This design was run with modified .lib files in place of the original ASAP7 PDK's. Gate delays, capacitances and power were changed (see the excerpt below), so these are not the results of the original ASAP7. The PDK's .lef, .gds and wire RC files are unchanged.

===== src/rtl/serial_adder_ctrl.sv =====
// serial_adder_ctrl: bit-serial adder, two half-adder cells plus a carry flop, one bit per clock, LSB first
//
// Ports:
//   i_clk      system clock, rising edge
//   i_rst_n    asynchronous active-low reset
//   i_start    sample i_a/i_b and begin an addition (accepted in IDLE and DONE)
//   i_a, i_b   WIDTH-bit operands
//   o_busy     high while bits are being processed
//   o_done     one-cycle pulse, o_sum/o_carry valid
//   o_sum      WIDTH-bit result, held until the next completed addition
//   o_carry    carry out of the MSB, held like o_sum
//   o_overflow signed overflow, present only when SERIAL_ADDER_OVF_EN is defined
//
// Configuration macro: SERIAL_ADDER_OVF_EN enables the o_overflow port and its logic.
module serial_adder_ctrl #(
    parameter int WIDTH = 8
) (
    input  logic             i_clk,
    input  logic             i_rst_n,
    input  logic             i_start,
    input  logic [WIDTH-1:0] i_a,
    input  logic [WIDTH-1:0] i_b,
    output logic             o_busy,
    output logic             o_done,
    output logic [WIDTH-1:0] o_sum,
    output logic             o_carry
`ifdef SERIAL_ADDER_OVF_EN
    ,
    output logic             o_overflow
`endif
);
    localparam int CW = $clog2(WIDTH);
    localparam logic [CW-1:0] LAST = CW'(WIDTH - 1);

    typedef enum logic [1:0] {IDLE, ADD, DONE} state_t;

    state_t           state_q, state_d;
    logic [WIDTH-1:0] a_q, a_d, b_q, b_d;
    logic [WIDTH-2:0] acc_q, acc_d;
    logic [CW-1:0]    cnt_q, cnt_d;
    logic             carry_q, carry_d;
    logic [WIDTH-1:0] sum_q, sum_d;
    logic             cout_q, cout_d;
    logic             ha1_s, ha1_c, ha2_s, ha2_c, carry_nx;
    logic [WIDTH-1:0] acc_ext;
`ifdef SERIAL_ADDER_OVF_EN
    logic             ovf_q, ovf_d;
`endif

    assign ha1_s    = a_q[0] ^ b_q[0];
    assign ha1_c    = a_q[0] & b_q[0];
    assign ha2_s    = ha1_s ^ carry_q;
    assign ha2_c    = ha1_s & carry_q;
    assign carry_nx = ha1_c | ha2_c;
    // New sum bit enters at the MSB; after WIDTH shifts bit 0 sits at the LSB.
    assign acc_ext  = {ha2_s, acc_q};

    always_comb begin
        state_d = state_q;
        a_d     = a_q;
        b_d     = b_q;
        acc_d   = acc_q;
        cnt_d   = cnt_q;
        carry_d = carry_q;
        sum_d   = sum_q;
        cout_d  = cout_q;
`ifdef SERIAL_ADDER_OVF_EN
        ovf_d   = ovf_q;
`endif
        case (state_q)
            ADD: begin
                a_d     = a_q >> 1;
                b_d     = b_q >> 1;
                acc_d   = acc_ext[WIDTH-1:1];
                carry_d = carry_nx;
                cnt_d   = cnt_q + 1'b1;
                if (cnt_q == LAST) begin
                    state_d = DONE;
                    sum_d   = acc_ext;
                    cout_d  = carry_nx;
`ifdef SERIAL_ADDER_OVF_EN
                    // carry into the MSB cell XOR carry out of it
                    ovf_d   = carry_q ^ carry_nx;
`endif
                end
            end
            default: begin
                state_d = i_start ? ADD : IDLE;
                if (i_start) begin
                    a_d     = i_a;
                    b_d     = i_b;
                    acc_d   = '0;
                    cnt_d   = '0;
                    carry_d = 1'b0;
                end
            end
        endcase
    end

    always_ff @(posedge i_clk or negedge i_rst_n) begin
        if (!i_rst_n) begin
            state_q <= IDLE;
            a_q     <= '0;
            b_q     <= '0;
            acc_q   <= '0;
            cnt_q   <= '0;
            carry_q <= 1'b0;
            sum_q   <= '0;
            cout_q  <= 1'b0;
`ifdef SERIAL_ADDER_OVF_EN
            ovf_q   <= 1'b0;
`endif
        end else begin
            state_q <= state_d;
            a_q     <= a_d;
            b_q     <= b_d;
            acc_q   <= acc_d;
            cnt_q   <= cnt_d;
            carry_q <= carry_d;
            sum_q   <= sum_d;
            cout_q  <= cout_d;
`ifdef SERIAL_ADDER_OVF_EN
            ovf_q   <= ovf_d;
`endif
        end
    end

    assign o_busy  = (state_q == ADD);
    assign o_done  = (state_q == DONE);
    assign o_sum   = sum_q;
    assign o_carry = cout_q;
`ifdef SERIAL_ADDER_OVF_EN
    assign o_overflow = ovf_q;
`endif

endmodule


===== config.mk =====
export PLATFORM = asap7
export DESIGN_NAME = serial_adder_ctrl
export DESIGN_NICKNAME = d
export VERILOG_FILES = /design/src/rtl/serial_adder_ctrl.sv
export SDC_FILE = /design/constraint.sdc
export NUM_CORES = 1
export LEC_CHECK = 0
export BUFFER_PORTS_ARGS = -buffer_cell BUFx3_ASAP7_75t_R
export CORE_UTILIZATION = 59
export CORNER = TC
export CTS_BUF_LIST = BUFx4_ASAP7_75t_R
export CTS_CLUSTER_DIAMETER = 5
export DETAILED_ROUTE_END_ITERATION = 8
export PLACE_DENSITY = 0.94
export SLEW_MARGIN = 5
export SYNTH_ARGS = -nofsm -noshare
export SYNTH_HDL_FRONTEND = slang
export SYNTH_SLANG_ARGS = --single-unit
export TC_NLDM_LIB_FILES = /design/modified/asap7sc7p5t_AO_RVT_TT_nldm_211120.lib /design/modified/asap7sc7p5t_INVBUF_RVT_TT_nldm_220122.lib /design/modified/asap7sc7p5t_OA_RVT_TT_nldm_211120.lib /design/modified/asap7sc7p5t_SIMPLE_RVT_TT_nldm_211120.lib /design/modified/asap7sc7p5t_SEQ_RVT_TT_nldm_220123.lib

===== constraint.sdc =====
# times in ps, capacitances in fF
create_clock -name i_clk -period 290 [get_ports i_clk]
set_clock_uncertainty 15 [all_clocks]
set_input_delay 29 -clock i_clk [delete_from_list [all_inputs] [get_ports i_clk]]
set_output_delay 29 -clock i_clk [all_outputs]
set_load 0.5 [all_outputs]

===== asap7_excerpts/config.mk =====
# From asap7/config.mk (excerpt)
# The design's config.mk overrides what is set with ?=.
export DONT_USE_CELLS          = *x1p*_ASAP7* *xp*_ASAP7*
export DONT_USE_CELLS          += SDF* ICG*
export IO_PLACER_H             ?= M4
export IO_PLACER_V             ?= M5
export MIN_ROUTING_LAYER       ?= M2
export MIN_CLK_ROUTING_LAYER   ?= M4
export MAX_ROUTING_LAYER       ?= M7

===== asap7_excerpts/tech.lef =====
# From asap7/lef/asap7_tech_1x_201209.lef (excerpt)
LAYER M1
  TYPE ROUTING ;
  DIRECTION VERTICAL ;
  PITCH 0.036 ;
  WIDTH 0.018 ;
END M1
LAYER M2
  TYPE ROUTING ;
  DIRECTION HORIZONTAL ;
  WIDTH 0.018 ;
  PITCH 0.045 0.036 ;
END M2
LAYER M3
  TYPE ROUTING ;
  DIRECTION VERTICAL ;
  PITCH 0.036 ;
  WIDTH 0.018 ;
END M3
LAYER M4
  TYPE ROUTING ;
  DIRECTION HORIZONTAL ;
  PITCH 0.048 ;
  WIDTH 0.024 ;
END M4
LAYER M5
  TYPE ROUTING ;
  DIRECTION VERTICAL ;
  PITCH 0.048 ;
  WIDTH 0.024 ;
END M5
LAYER M6
  TYPE ROUTING ;
  DIRECTION HORIZONTAL ;
  PITCH 0.064 ;
  WIDTH 0.032 ;
END M6
LAYER M7
  TYPE ROUTING ;
  DIRECTION VERTICAL ;
  PITCH 0.064 ;
  WIDTH 0.032 ;
  TYPE ROUTING ;
  DIRECTION VERTICAL ;
END M7
# From asap7/lef/asap7sc7p5t_28_R_1x_220121a.lef (excerpt)
SITE asap7sc7p5t
  CLASS CORE ;
  SIZE 0.054 BY 0.270 ;
END asap7sc7p5t

===== asap7_excerpts/setRC.tcl =====
# From asap7/setRC.tcl (excerpt)
# Resistance in kohm and capacitance in fF, per um of wire. Final timing uses extracted values instead.
set_layer_rc -layer M2 -resistance 4.62311E-02 -capacitance 1.84542E-01
set_layer_rc -layer M3 -resistance 3.63251E-02 -capacitance 1.53955E-01
set_layer_rc -layer M4 -resistance 2.03083E-02 -capacitance 1.89434E-01
set_layer_rc -layer M5 -resistance 1.93005E-02 -capacitance 1.71593E-01
set_layer_rc -layer M6 -resistance 1.18619E-02 -capacitance 1.76146E-01
set_layer_rc -layer M7 -resistance 1.25311E-02 -capacitance 1.47030E-01
set_wire_rc -signal -resistance 3.23151E-02 -capacitance 1.73323E-01
set_wire_rc -clock -resistance 5.13971E-02 -capacitance 1.44549E-01

===== asap7_excerpts/modified/cells.lib =====
/* Modified .lib (not the original ASAP7 values) */
/* An excerpt, not the whole library; the values are the modified ones that the flow read. It holds,
   for a selection of cell families, the type with the most instances after synthesis of run 1. It
   also covers part of the worst setup path after synthesis of run 1. Some of that path's arcs have
   their delay table, with only the index points near the path's slews and loads. Where several
   tables fit an arc's edges, the slowest sets its delay; tables that set no delay on this path are
   left out. The other tables are samples, cut to their first index points. All files have the units
   and conditions of the first. Other cells, attributes and tables are omitted. */
/* /design/modified/asap7sc7p5t_AO_RVT_TT_nldm_211120.lib (modified) */
library (asap7sc7p5t_AO_RVT_TT_nldm_211120) {
  delay_model : table_lookup;
  capacitive_load_unit (1,ff);
  leakage_power_unit : "1pW";
  time_unit : "1ps";
  voltage_unit : "1V";
  nom_voltage : 0.7;
  lu_table_template (delay_template_7x7_x1) {
    variable_1 : input_net_transition;
    variable_2 : total_output_net_capacitance;
  }
  power_lut_template (power_template_7x7_x1) {
    variable_1 : input_transition_time;
    variable_2 : total_output_net_capacitance;
  }
  cell (AO221x1_ASAP7_75t_R) {
    area : 0.1458;
    leakage_power () {
      value : 146.248;
    }
    pin (Y) {
      direction : output;
      function : "(A1 * A2) + (B1 * B2) + (C)";
      internal_power () {
        related_pin : "C";
        when : "(!A1 * !A2 * !B1 * !B2)";
        rise_power (power_template_7x7_x1) {
          index_1 ("5, 10, 20");
          index_2 ("0.72, 1.44");
          values ( \
            "0.0782293, 0.0813747", \
            "0.0763497, 0.0793602", \
            "0.0726937, 0.0748312" \
          );
        }
      }
    }
    pin (A1) {
      direction : input;
      capacitance : 0.481348;
    }
    pin (A2) {
      direction : input;
      capacitance : 0.446358;
    }
    pin (B1) {
      direction : input;
      capacitance : 0.528193;
    }
    pin (B2) {
      direction : input;
      capacitance : 0.494653;
    }
    pin (C) {
      direction : input;
      capacitance : 0.491291;
    }
  }
  cell (AOI21x1_ASAP7_75t_R) {
    area : 0.11664;
    pin (Y) {
      direction : output;
      function : "(!A1 * !B) + (!A2 * !B)";
      timing () {
        related_pin : "B";
        timing_sense : negative_unate;
        timing_type : combinational;
        when : "(A1 * !A2)";
        cell_rise (delay_template_7x7_x1) {
          index_1 ("5, 10, 20");
          index_2 ("0.36, 0.72");
          values ( \
            "8.89001, 10.3789", \
            "10.4077, 11.8716", \
            "13.2079, 15.0294" \
          );
        }
      }
    }
    pin (A1) {
      direction : input;
      capacitance : 1.13477;
    }
    pin (A2) {
      direction : input;
      capacitance : 0.982555;
    }
    pin (B) {
      direction : input;
      capacitance : 1.15706;
    }
  }
}
/* /design/modified/asap7sc7p5t_INVBUF_RVT_TT_nldm_220122.lib (modified) */
library (asap7sc7p5t_INVBUF_RVT_TT_nldm_211120) {
  lu_table_template (delay_template_7x7_x1) {
    variable_1 : input_net_transition;
    variable_2 : total_output_net_capacitance;
  }
  cell (BUFx2_ASAP7_75t_R) {
    area : 0.0729;
    leakage_power () {
      value : 162.347;
    }
    pin (Y) {
      direction : output;
      function : "A";
      timing () {
        related_pin : "A";
        timing_sense : positive_unate;
        timing_type : combinational;
        cell_rise (delay_template_7x7_x1) {
          index_1 ("5, 10");
          index_2 ("1.44, 2.88, 5.76");
          values ( \
            "15.768, 18.8551, 24.4182", \
            "17.4231, 20.4454, 26.1104" \
          );
        }
      }
    }
    pin (A) {
      direction : input;
      capacitance : 0.475508;
    }
  }
  cell (INVx1_ASAP7_75t_R) {
    area : 0.04374;
    leakage_power () {
      value : 82.3657;
    }
    pin (Y) {
      direction : output;
      function : "!A";
      timing () {
        related_pin : "A";
        timing_sense : negative_unate;
        timing_type : combinational;
        cell_rise (delay_template_7x7_x1) {
          index_1 ("20, 40");
          index_2 ("1.44, 2.88");
          values ( \
            "19.8492, 27.514", \
            "26.9082, 36.7069" \
          );
        }
      }
    }
    pin (A) {
      direction : input;
      capacitance : 0.508341;
    }
  }
}
/* /design/modified/asap7sc7p5t_OA_RVT_TT_nldm_211120.lib (modified) */
library (asap7sc7p5t_OA_RVT_TT_nldm_211120) {
  lu_table_template (delay_template_7x7_x1) {
    variable_1 : input_net_transition;
    variable_2 : total_output_net_capacitance;
  }
  power_lut_template (power_template_7x7_x1) {
    variable_1 : input_transition_time;
    variable_2 : total_output_net_capacitance;
  }
  cell (OA21x2_ASAP7_75t_R) {
    area : 0.10206;
    leakage_power () {
      value : 327.192;
    }
    pin (Y) {
      direction : output;
      function : "(A1 * B) + (A2 * B)";
      timing () {
        related_pin : "A1";
        timing_sense : positive_unate;
        timing_type : combinational;
        cell_rise (delay_template_7x7_x1) {
          index_1 ("5, 10");
          index_2 ("1.44, 2.88, 5.76");
          values ( \
            "19.9832, 23.4771, 29.5413", \
            "21.424, 24.9156, 30.9723" \
          );
        }
      }
      internal_power () {
        related_pin : "B";
        when : "(!A1 * A2)";
        rise_power (power_template_7x7_x1) {
          index_1 ("5, 10, 20");
          index_2 ("1.44, 2.88");
          values ( \
            "0.228271, 0.239302", \
            "0.223404, 0.234103", \
            "0.217905, 0.222857" \
          );
        }
      }
    }
    pin (A1) {
      direction : input;
      capacitance : 0.549137;
    }
    pin (A2) {
      direction : input;
      capacitance : 0.579042;
    }
    pin (B) {
      direction : input;
      capacitance : 0.566927;
    }
  }
}
/* /design/modified/asap7sc7p5t_SIMPLE_RVT_TT_nldm_211120.lib (modified) */
library (asap7sc7p5t_SIMPLE_RVT_TT_nldm_211120) {
  lu_table_template (delay_template_7x7_x1) {
    variable_1 : input_net_transition;
    variable_2 : total_output_net_capacitance;
  }
  cell (AND4x1_ASAP7_75t_R) {
    area : 0.10206;
    leakage_power () {
      value : 104.104;
    }
    pin (Y) {
      direction : output;
      function : "(A * B * C * D)";
      timing () {
        related_pin : "C";
        timing_sense : positive_unate;
        timing_type : combinational;
        cell_fall (delay_template_7x7_x1) {
          index_1 ("20, 40, 80");
          index_2 ("0.72, 1.44");
          values ( \
            "29.3246, 33.1423", \
            "37.2196, 41.1661", \
            "47.8687, 52.0156" \
          );
        }
      }
    }
    pin (A) {
      direction : input;
      capacitance : 0.499481;
    }
    pin (B) {
      direction : input;
      capacitance : 0.464118;
    }
    pin (C) {
      direction : input;
      capacitance : 0.461415;
    }
    pin (D) {
      direction : input;
      capacitance : 0.476934;
    }
  }
  cell (FAx1_ASAP7_75t_R) {
    area : 0.20412;
    leakage_power () {
      value : 456.206;
    }
    pin (CON) {
      direction : output;
      function : "(!A * !B) + (!A * !CI) + (!B * !CI)";
    }
    pin (SN) {
      direction : output;
      function : "(A * B * !CI) + (A * !B * CI) + (!A * B * CI) + (!A * !B * !CI)";
      timing () {
        related_pin : "B";
        timing_sense : non_unate;
        timing_type : combinational;
        cell_fall (delay_template_7x7_x1) {
          index_1 ("20, 40");
          index_2 ("0.72, 1.44, 2.88, 5.76");
          values ( \
            "40.7398, 54.5528, 81.2385, 134.436", \
            "46.8893, 60.5021, 87.2036, 140.205" \
          );
        }
      }
    }
    pin (A) {
      direction : input;
      capacitance : 1.69907;
    }
    pin (B) {
      direction : input;
      capacitance : 1.85694;
    }
    pin (CI) {
      direction : input;
      capacitance : 1.38985;
    }
  }
  cell (NAND2x1_ASAP7_75t_R) {
    area : 0.08748;
    leakage_power () {
      value : 217.14;
    }
    pin (Y) {
      direction : output;
      function : "(!A) + (!B)";
      timing () {
        related_pin : "A";
        timing_sense : negative_unate;
        timing_type : combinational;
        cell_rise (delay_template_7x7_x1) {
          index_1 ("5, 10");
          index_2 ("0.72, 1.44");
          values ( \
            "12.6601, 16.2764", \
            "14.7528, 18.4879" \
          );
        }
      }
    }
    pin (A) {
      direction : input;
      capacitance : 1.16842;
    }
    pin (B) {
      direction : input;
      capacitance : 1.16859;
    }
  }
  cell (NOR2x1_ASAP7_75t_R) {
    area : 0.08748;
    leakage_power () {
      value : 170.691;
    }
    pin (Y) {
      direction : output;
      function : "(!A * !B)";
      timing () {
        related_pin : "A";
        timing_sense : negative_unate;
        timing_type : combinational;
        cell_rise (delay_template_7x7_x1) {
          index_1 ("5, 10, 20");
          index_2 ("0.72, 1.44, 2.88");
          values ( \
            "7.88173, 10.2644, 14.9582", \
            "9.15863, 11.5601, 16.2783", \
            "11.186, 13.8582, 18.6017" \
          );
        }
      }
    }
    pin (A) {
      direction : input;
      capacitance : 0.801088;
    }
    pin (B) {
      direction : input;
      capacitance : 0.813744;
    }
  }
  cell (OR2x2_ASAP7_75t_R) {
    area : 0.08748;
    leakage_power () {
      value : 202.751;
    }
    pin (Y) {
      direction : output;
      function : "(A) + (B)";
      timing () {
        related_pin : "A";
        timing_sense : positive_unate;
        timing_type : combinational;
        cell_rise (delay_template_7x7_x1) {
          index_1 ("5, 10, 20");
          index_2 ("1.44, 2.88, 5.76");
          values ( \
            "20.5591, 24.3079, 31.0141", \
            "22.5194, 26.2859, 32.9952", \
            "26.2612, 29.9791, 36.6855" \
          );
        }
      }
    }
    pin (A) {
      direction : input;
      capacitance : 0.486448;
    }
    pin (B) {
      direction : input;
      capacitance : 0.499933;
    }
  }
  cell (TIEHIx1_ASAP7_75t_R) {
    area : 0.04374;
    leakage_power () {
      value : 1.66598;
    }
    pin (H) {
      direction : output;
      function : "1";
    }
  }
}
/* /design/modified/asap7sc7p5t_SEQ_RVT_TT_nldm_220123.lib (modified) */
library (asap7sc7p5t_SEQ_RVT_TT_nldm_220123) {
  lu_table_template (delay_template_7x7) {
    variable_1 : input_net_transition;
    variable_2 : total_output_net_capacitance;
  }
  power_lut_template (passive_power_template_7x1) {
    variable_1 : input_transition_time;
  }
  cell (DFFASRHQNx1_ASAP7_75t_R) {
    area : 0.37908;
    leakage_power () {
      value : 683.875;
    }
    pin (QN) {
      direction : output;
      function : "IQN";
      timing () {
        related_pin : "CLK";
        timing_sense : non_unate;
        timing_type : rising_edge;
        cell_fall (delay_template_7x7) {
          index_1 ("5, 10");
          index_2 ("0.72, 1.44, 2.88");
          values ( \
            "68.5344, 76.1542, 88.0531", \
            "70.7764, 78.4138, 90.3185" \
          );
        }
      }
    }
    pin (CLK) {
      direction : input;
      capacitance : 0.351803;
      internal_power () {
        when : "(!D * !RESETN * !SETN * !QN)";
        rise_power (passive_power_template_7x1) {
          index_1 ("5, 10, 20");
          values ( \
            "0.250993, 0.248262, 0.243674" \
          );
        }
      }
    }
    pin (D) {
      direction : input;
      capacitance : 0.426876;
    }
    pin (RESETN) {
      direction : input;
      capacitance : 0.56224;
    }
    pin (SETN) {
      direction : input;
      capacitance : 0.820382;
    }
    ff (IQN,IQNN) {
      clear : "!SETN";
      clocked_on : "CLK";
      next_state : "!D";
      preset : "!RESETN";
    }
  }
}

The following results are with the modified .lib, not the original.
### Cells and area after synthesis of run 1, for the excerpt's cell types

Instances and area
* DFFASRHQNx1: number 38, total area 14.405 um2
* INVx1: number 28, total area 1.225 um2
* OA21x2: number 15, total area 1.531 um2
* NOR2x1: number 15, total area 1.312 um2
* AO221x1: number 14, total area 2.041 um2
* BUFx2: number 11, total area 0.802 um2
* AND4x1: number 10, total area 1.021 um2
* AOI21x1: number 9, total area 1.050 um2
* OR2x2: number 8, total area 0.700 um2
* NAND2x1: number 2, total area 0.175 um2
* FAx1: number 1, total area 0.204 um2
* TIEHIx1: number 1, total area 0.044 um2
* types not in the excerpt (16): number 38, total area 4.184 um2
* total: number 190, total area 28.693 um2

### Worst setup path after synthesis of run 1, arc by arc

No wires, ideal clock.

* kind: reg2reg
* launch clock arrival: 0.0 ps

Arcs
* DFFASRHQNx1: pins CLK->QN, transitions rise->fall, input slew 0.0 ps, load capacitance 1.31 fF, arc delay 72.5 ps
* INVx1: pins A->Y, transitions fall->rise, input slew 34.8 ps, load capacitance 1.86 fF, arc delay 27.7 ps
* FAx1: pins B->SN, transitions rise->fall, input slew 32.6 ps, load capacitance 1.54 fF, arc delay 60.1 ps
* AND4x1: pins C->Y, transitions fall->fall, input slew 41.2 ps, load capacitance 1.16 fF, arc delay 39.9 ps
* AOI21x1: pins B->Y, transitions fall->rise, input slew 16.9 ps, load capacitance 0.43 fF, arc delay 12.7 ps

* arrival: 212.9 ps
* required time: 243.5 ps
* path slack: 30.6 ps

The following results are with the modified .lib, not the original.
==> impl_metrics.py, run 1 <==
metrics = {
    "yosys": {
        "yosysWarnings": 1,
        "ys_seq_area_share_pct": 50.20,
        "syn_area_um2": 28.69,
        "syn_inst": 190,
        "synth_seq_cells": 38,
        "yosysUniqueCellTypes": 28,
        "avgSynthCellArea_um2": 0.1510,
    },
    "setup_path": {
        "critPathMaxStageDelay_ps": 86,
        "crit_arrival_ps": 238,
        "path_max_fanout": 14,
        "cp-start-kind": "flop",
        "slowest_stage": "DFFASRHQNx1",
        "path_buf_inv": 4,
        "path_cells": "INVx3 > NAND2x2 > BUFx3 > INVx2 > BUFx3",
        "cpLargestDelayFamily": "buffers and inverters",
        "crit_top_cell": "BUFx3",
        "cp-end-kind": "primary output",
        "worstSetupPathType": "reg2out",
        "crit_required_ps": 246,
    },
    "floorplan": {
        "rows": 25,
        "coreArea_um2": 46.66,
        "die_area_um2": 80.51,
        "dieWidth_um": 8.973,
        "chipHeight_um": 8.973,
        "io_pins": 30,
        "start_util_pct": 61.50,
    },
    "routing": {
        "first_pass_iters": 4,
        "wl_per_cell_um": 1.531,
        "vias_per_cell": 6.269,
        "ant_nets": 0,
        "vias": 2100,
        "drt_iter0_drc": 70,
        "drc": 0,
        "drt_wl_total_um": 513,
    },
    "pwr": {
        "pwr-share-seq_pct": 36.0,
        "p_switching_mw": 0.2836,
        "power_frac_clock_pct": 10.4,
        "power_mw": 0.8532,
        "cellInternalPower_mw": 0.5696,
        "sw_frac_of_total_pct": 33.24,
        "ir_drop_v": 0.005609,
        "powerDensity_mw_per_mm2": 23260,
        "p_comb_share_pct": 53.6,
        "cellLeakagePower_nw": 41.50,
    },
    "cts": {
        "insertion_delay_ps": 49,
        "cts.sinks": 38,
        "cts_buffer_depth": 2,
        "cts_tree": "built",
        "cts_root_buf": "BUFx4",
        "clk_pin_slew_ps": 17,
        "numCtsBuffers": 5,
        "cts_max_level": 2,
    },
    "hold_path": {
        "hp-class": "in2reg",
    },
    "finish": {
        "diodes": 0,
        "areaGrowthSynthToFinish_pct": 27.85,
        "seqCellArea_um2": 14.41,
        "final_cell_area_um2": 36.68,
        "fin_nets": 304,
        "drive_above_1_share_pct": 37.19,
        "layout_common_cells": "44 x BUFx3, 38 x DFFASRHQNx1, 38 x TIEHIx1",
        "final_util_pct": 78.63,
        "multi_input_area_um2": 11.45,
        "fill_cells": 203,
        "layout_commonest_cell": "BUFx3",
        "stdcell_count": 335,
    },
    "grt": {
        "grt_pass1_vias": 1914,
        "grt_max_degree": 39,
        "grtUsageTotal_pct": 8.135,
        "grt_pass1_wl_um": 831,
        "grt_overflow_total": 0,
    },
    "timing": {
        "clock.fmax_ghz": 3.544,
        "period_minus_slack_ps": 282.2,
        "slew_viol_final": 0,
        "fin_crit_sh_pct": 97.30,
        "finalSetupViolations": 0,
        "hold_viol_final": 0,
        "maxSlewHeadroom_pct": 63.15,
        "fin_tns_setup_ps": 0,
        "tightestPinTransition_ps": 117.9,
    },
    "placed_design": {
        "placed_cell_area_um2": 34.15,
        "gp_congestion": 0.5092,
        "place_hpwl_um": 350.3,
        "port_buffers": 29,
        "dp_cells": 303,
    },
    "status": {
        "status": "complete, no violations",
    },
    "flow_run": {
        "maxCapViolCount": 0,
    },
}
power by group through the flow:
stage               clock network [mW]  logic, mW  registers (mW)
finish                          0.0887      0.458           0.307
global route                    0.0940      0.476           0.311
CTS                             0.0895      0.445           0.306
detailed placement                   0      0.432           0.311
global placement                     0      0.424           0.309
floorplan                            0      0.328           0.308
worst paths after layout:
kind	from	end	slack [ps]	cells past startpoint
worst max-delay path	state_q[0]$_DFFE_PN0P_	o_busy	8	5
worst min-delay path	i_a[7]	a_q[7]$_DFFE_PN0P_	3	3
worst max register to register	b_q[0]$_DFFE_PN0P_	o_sum[7]$_DFFE_PN0P_	24	4
worst min register to register	o_sum[2]$_DFFE_PN0P_	o_sum[2]$_DFFE_PN0P_	58	1
max in group asynchronous	i_rst_n	a_q[2]$_DFFE_PN0P_	219	4
min in group asynchronous	i_rst_n	o_sum[0]$_DFFE_PN0P_	10	4
metrics by stage:
stage               worst slack (ps)  hold WS (ps)
floorplan                      30.56        -13.72
global placement               28.42         16.54
detailed placement             22.94         16.32
CTS                            4.583         2.442
global route                  -1.533         1.740
finish                         7.824         3.195
layer usage:
| metal | wire (µm) | GRT usage [%] |
|---|---|---|
| M2 | 170 | 18.07 |
| M3 | 254 | 16.38 |
| M4 | 65 | 2.571 |
| M5 | 23 | 2.802 |
| M6 | 0 | 0 |
| M7 | 0 | 0 |
worst register-to-register path, stage delays in order, from the launching register on:
cell	delay, ps
DFFASRHQNx1	86
INVx1	31
FAx1	56
AND4x1	41
AOI21x1	14
sequential cells by signal (all words and copies together), names as in the netlist:
register	cells
a_q	8
o_sum	8
state_q	2
o_carry	1
carry_q	1
acc_q	7
cnt_q	3
b_q	8
synth_stat cells (all sizes together):
master	number	area, µm²
BUF	14	1.181
OR3	2	0.1750
OA31	1	0.2187
TIEHI	1	0.04374
FA	1	0.2041
OA211	2	0.2333
AO221	14	2.041
NAND2	3	0.3208
AND3	1	0.08748
AO21	10	0.8748
OA21	15	1.531
INV	33	1.618
OAI21	9	1.050
AOI21	9	1.050
AND2	1	0.08748
AO31	1	0.2333
NOR3	1	0.1604
OR2	8	0.6998
DFFASRHQN	38	14.41
NOR2	16	1.458
AND4	10	1.021
layout make-up:
| cell class | instances | area share [%] |
|---|---|---|
| Multi-Input combinational cell | 104 | 31.20 |
| Timing Repair Buffer | 64 | 14.67 |
| Clock inverter | 2 | 0.2782 |
| Tap cell | 50 | 3.975 |
| Inverter | 33 | 4.412 |
| Tie cell | 38 | 4.531 |
| Clock buffer | 6 | 1.669 |
| Sequential cell | 38 | 39.27 |
what timing repair did:
item / 4_1_cts / 5_1_grt
gates cloned: 0 / 0
setup buffers: 2 / 3
endpoints found under the setup margin: 1 / 1
hold endpoints to repair: 54 / 0
hold buffers: 19 / 0
gates resized for setup: 0 / 0
logic make-up (layout without fill, tap and decap cells):
group,after synthesis,in the layout,share of synthesized area (%)
buffers and inverters,47,105,9.756
adder cells (fa/ha/maj),1,1,0.7114
other,1,38,0.1524
flip-flops,38,38,50.20
AO/OA/AOI/OAI,61,61,25.20
AND/OR/NAND/NOR,42,42,13.97
Note: power is estimated with default switching activity, not from simulation.
==> run 2: changes to the inputs <==
- HOLD_SLACK_MARGIN: not set -> 8.0
The following results are with the modified .lib, not the original.
==> impl_metrics.py, run 2 (synthesized netlist as in run 1, its figures left out) <==
metrics = {
    "timing": {
        "slew_viol_final": 0,
        "tightestPinTransition_ps": 118.3,
        "fin_tns_setup_ps": 0,
        "clock.fmax_ghz": 3.539,
        "maxSlewHeadroom_pct": 63.02,
        "finalSetupViolations": 0,
        "fin_crit_sh_pct": 97.43,
        "hold_viol_final": 0,
        "period_minus_slack_ps": 282.5,
        "worst_slack_ps": 7.456,
    },
    "cts": {
        "clk_pin_slew_ps": 19,
        "cts_root_buf": "BUFx4",
        "cts.sinks": 38,
        "cts_max_level": 2,
        "numCtsBuffers": 5,
        "cts_tree": "built",
        "cts_buffer_depth": 2,
        "insertion_delay_ps": 49,
    },
    "finish": {
        "drive_above_1_share_pct": 37.63,
        "diodes": 0,
        "fill_cells": 204,
        "fin_nets": 306,
        "layout_common_cells": "44 x BUFx3, 38 x DFFASRHQNx1, 38 x TIEHIx1",
        "stdcell_count": 337,
        "layout_commonest_cell": "BUFx3",
        "areaGrowthSynthToFinish_pct": 28.36,
    },
    "routing": {
        "vias_per_cell": 6.193,
        "drt_iter0_drc": 83,
        "wl_per_cell_um": 1.534,
        "ant_nets": 0,
        "drt_wl_total_um": 517,
        "drc": 0,
        "first_pass_iters": 4,
        "vias": 2087,
    },
    "setup_path": {
        "crit_arrival_ps": 239,
        "crit_top_cell": "BUFx3",
        "r2r_cells": 4,
        "path_cells": "INVx3 > NAND2x2 > BUFx3 > INVx2 > BUFx3",
        "timing.rr.start": "b_q[0]$_DFFE_PN0P_",
        "path_max_fanout": 14,
        "slowest_stage": "DFFASRHQNx1",
        "crit_start": "state_q[0]$_DFFE_PN0P_",
        "cp-end-kind": "primary output",
        "critPathMaxStageDelay_ps": 87,
        "worstSetupPathType": "reg2out",
        "cp-start-kind": "flop",
        "crit_required_ps": 246,
    },
    "grt": {
        "grt_pass1_wl_um": 830,
        "grt_max_degree": 39,
        "grt_overflow_total": 0,
        "grtUsageTotal_pct": 8.135,
        "grt_pass1_vias": 1928,
    },
    "placed_design": {
        "place_hpwl_um": 350.3,
        "placement.setup.worst_slack_ps": 22.94,
        "gp_congestion": 0.5092,
        "dp_cells": 303,
        "port_buffers": 29,
    },
    "floorplan": {
        "die_area_um2": 80.51,
        "dieWidth_um": 8.973,
        "start_util_pct": 61.50,
        "io_pins": 30,
        "chipHeight_um": 8.973,
        "rows": 25,
        "coreArea_um2": 46.66,
    },
    "pwr": {
        "powerDensity_mw_per_mm2": 23190,
        "cellLeakagePower_nw": 41.66,
        "power_mw": 0.8542,
        "ir_drop_v": 0.005869,
    },
    "flow_run": {
        "maxCapViolCount": 0,
    },
    "status": {
        "status": "complete, no violations",
    },
    "hold_path": {
        "hp-class": "in2async",
    },
}
==> run 2: final cells by class <==
type	instances	area, µm²	share of cell area, %
clock buffers	6	0.6124	1.663
clock inverters	2	0.1021	0.2771
inverters	33	1.618	4.394
multi-input cells	104	11.45	31.08
flip-flops and latches	38	14.41	39.11
well taps	50	1.458	3.959
tie cells	38	1.662	4.513
repair buffers	66	5.526	15.00
==> run 2: per-stage QoR <==
step,utilization [%],area [µm²],hold slack [ps]
floorplan,-,30.31,-13.72
global placement,73.19,34.15,16.54
detailed placement,73.19,34.15,16.32
CTS,78.38,36.57,9.359
global route,78.94,36.83,8.638
finish,78.94,36.83,10.11
==> run 2: timing repair <==
action	CTS	global route
gates resized for setup	0	0
hold endpoints to repair	54	0
setup buffers	2	3
setup endpoints to repair	1	1
hold buffers	21	0
==> run 2: final timing paths <==
check,to,slack (ps)
worst max-delay path,o_busy,7
worst min-delay path,acc_q[2]$_DFFE_PN0P_,10
worst max register to register,o_sum[7]$_DFFE_PN0P_,22
worst min register to register,o_sum[3]$_DFFE_PN0P_,58
max in group asynchronous,a_q[2]$_DFFE_PN0P_,219
min in group i_clk,b_q[4]$_DFFE_PN0P_,10
==> run 2: power breakdown <==
part | internal (mW) | leakage, nW | switching, mW
registers | 0.252 | 15.7 | 0.0545
clock network | 0.0488 | 0.976 | 0.0401
logic | 0.269 | 25.0 | 0.190
total | 0.570 | 41.7 | 0.284
==> run 2: critical path: cells and delay by family, from the launching register on <==
family | cells | cell delay [ps]
simple gates | 1 | 15
buf+inv | 4 | 87
flops | 1 | 87
==> run 2: per-layer routing <==
metal / vias up / global-route usage (%) / wire (µm)
M2: 1111 / 17.87 / 174
M5: 0 / 2.802 / 22
M4: 22 / 2.623 / 64
M1: 790 / - / -
M3: 164 / 16.51 / 256
M6: 0 / 0 / 0
M7: - / 0 / 0
==> run 3: changes to the inputs <==
- CORE_UTILIZATION: 59 -> 57
- CTS_BUF_LIST: BUFx4_ASAP7_75t_R -> not set
- PLACE_DENSITY: 0.94 -> 0.91
The following results are with the modified .lib, not the original.
==> impl_metrics.py, run 3 (synthesized netlist as in run 1, its figures left out) <==
metrics = {
    "setup_path": {
        "path_max_fanout": 21,
        "crit_required_ps": 300,
        "crit_arrival_ps": 287,
        "cp-end-kind": "flop",
        "ff2ff_setup_slack_ps": 13,
        "cp-start-kind": "flop",
        "worstSetupPathType": "reg2reg",
    },
    "floorplan": {
        "chipHeight_um": 9.095,
        "die_area_um2": 82.72,
        "rows": 25,
        "coreArea_um2": 47.39,
        "dieWidth_um": 9.095,
        "io_pins": 30,
        "start_util_pct": 60.55,
    },
    "pwr": {
        "ir_drop_v": 0.006567,
        "cellLeakagePower_nw": 42.10,
        "powerDensity_mw_per_mm2": 22760,
    },
    "timing": {
        "finalSetupViolations": 0,
        "worst_slack_ps": 12.93,
        "period_minus_slack_ps": 277.1,
        "rsz0062_at_grt": "no",
        "fin_tns_setup_ps": 0,
        "tightestPinTransition_ps": 120.2,
        "slew_viol_final": 0,
        "fin_crit_sh_pct": 95.54,
        "fin_hold_ws_ps": 9.728,
        "hold_viol_final": 0,
        "clock.fmax_ghz": 3.609,
        "maxSlewHeadroom_pct": 62.43,
    },
    "routing": {
        "first_pass_iters": 4,
        "wl_m2_um": 175,
        "drt_wl_total_um": 514,
        "wl_per_cell_um": 1.503,
        "m4_length_um": 50,
        "drc": 0,
        "drt_iter0_drc": 88,
        "vias": 2052,
        "wl_m3_um": 267,
        "ant_nets": 0,
        "vias_per_cell": 6.000,
    },
    "hold_path": {
        "hp-class": "in2async",
    },
    "cts": {
        "clk_pin_slew_ps": 27,
        "cts_buffer_depth": 2,
        "cts_tree": "built",
        "cts_root_buf": "BUFx2",
        "cts.sinks": 38,
        "insertion_delay_ps": 47,
        "numCtsBuffers": 5,
        "cts_max_level": 2,
    },
    "grt": {
        "m3_usage_pct": 16.11,
        "grt_pass1_vias": 1936,
        "grt_pass1_wl_um": 829,
        "grt_overflow_total": 0,
        "busiest_layer": "M2",
        "grt_max_degree": 39,
        "use_m4_pct": 2.740,
        "use_m2_pct": 17.07,
        "grtUsageTotal_pct": 7.948,
    },
    "finish": {
        "fin_nets": 311,
        "layout_common_cells": "41 x BUFx3, 38 x DFFASRHQNx1, 38 x TIEHIx1",
        "diodes": 0,
        "drive_above_1_share_pct": 39.04,
        "layout_commonest_cell": "BUFx3",
        "areaGrowthSynthToFinish_pct": 29.78,
        "multi_input_area_um2": 11.45,
        "fill_cells": 213,
        "seqCellArea_um2": 14.41,
    },
    "placed_design": {
        "placement.setup.worst_slack_ps": 16.69,
        "gp_congestion": 0.4949,
        "port_buffers": 29,
        "place_hpwl_um": 334.8,
    },
    "status": {
        "status": "complete, no violations",
    },
    "flow_run": {
        "maxCapViolCount": 0,
    },
}
[run 3: cell count changes in the layout (fill, tap and decap cells not counted)]
cell,delta
BUFx4,-6
BUFx3,-3
INVx3,+1
INVx1,-1
BUFx2,+12
INVx2,-1
BUFx6f,+3
[run 3: worst max-delay path, stage by stage, from the launching register on]
cell and delay, ps:
DFFASRHQNx1 90, INVx3 24, BUFx3 20, BUFx3 25, BUFx6f 26, AO221x1 32
OA21x2 21
[run 3: layout make-up]
cell class                 instances  share of cell area (%)
tie                               38                   4.464
sequential                        38                   38.68
tap                               50                   3.915
multi-input combinational        104                   30.74
inverter                          33                   4.346
clock inverter                     1                  0.1958
timing repair buffer              71                   15.90
clock buffer                       7                   1.762
[run 3: what timing repair did]
action	4_1_cts	5_1_grt
hold buffers	21	7
gates resized for setup	0	3
cloned	0	0
endpoints found under the setup margin	1	1
hold endpoints to repair	54	7
setup buffers	4	1
[run 3: report_power, final]
part	switching (mW)	internal (mW)
Clock	0.0427	0.0466
Combinational	0.188	0.267
Sequential	0.0523	0.251
Total	0.283	0.565
[run 3: per-layer routing]
layer / up-vias / share of wire (%)
M5: 0 / 4.1
M3: 133 / 52
M1: 800 / -
M4: 25 / 9.7
M6: 0 / 0
M2: 1094 / 34
M7: - / 0
[run 3: per-stage QoR]
step	util [%]	std cells	cell area [µm²]	total power, mW
global placement	71.69	301	33.97	0.7247
detailed placement	71.69	301	33.97	0.7329
finish	78.58	342	37.24	0.8476
global route	78.58	342	37.24	0.8769
CTS	77.20	334	36.58	0.8370
floorplan	-	227	30.31	0.6362
[run 3: path summary, 6_finish.rpt]
kind,from,end,cells after the start
max in group asynchronous,i_rst_n,a_q[2]$_DFFE_PN0P_,4
min reg2reg,acc_q[5]$_DFFE_PN0P_,acc_q[4]$_DFFE_PN0P_,1
max reg2reg,state_q[0]$_DFFE_PN0P_,a_q[0]$_DFFE_PN0P_,6
min,i_rst_n,o_sum[0]$_DFFE_PN0P_,4
max,state_q[0]$_DFFE_PN0P_,a_q[0]$_DFFE_PN0P_,6
min in group i_clk,i_b[4],b_q[4]$_DFFE_PN0P_,4
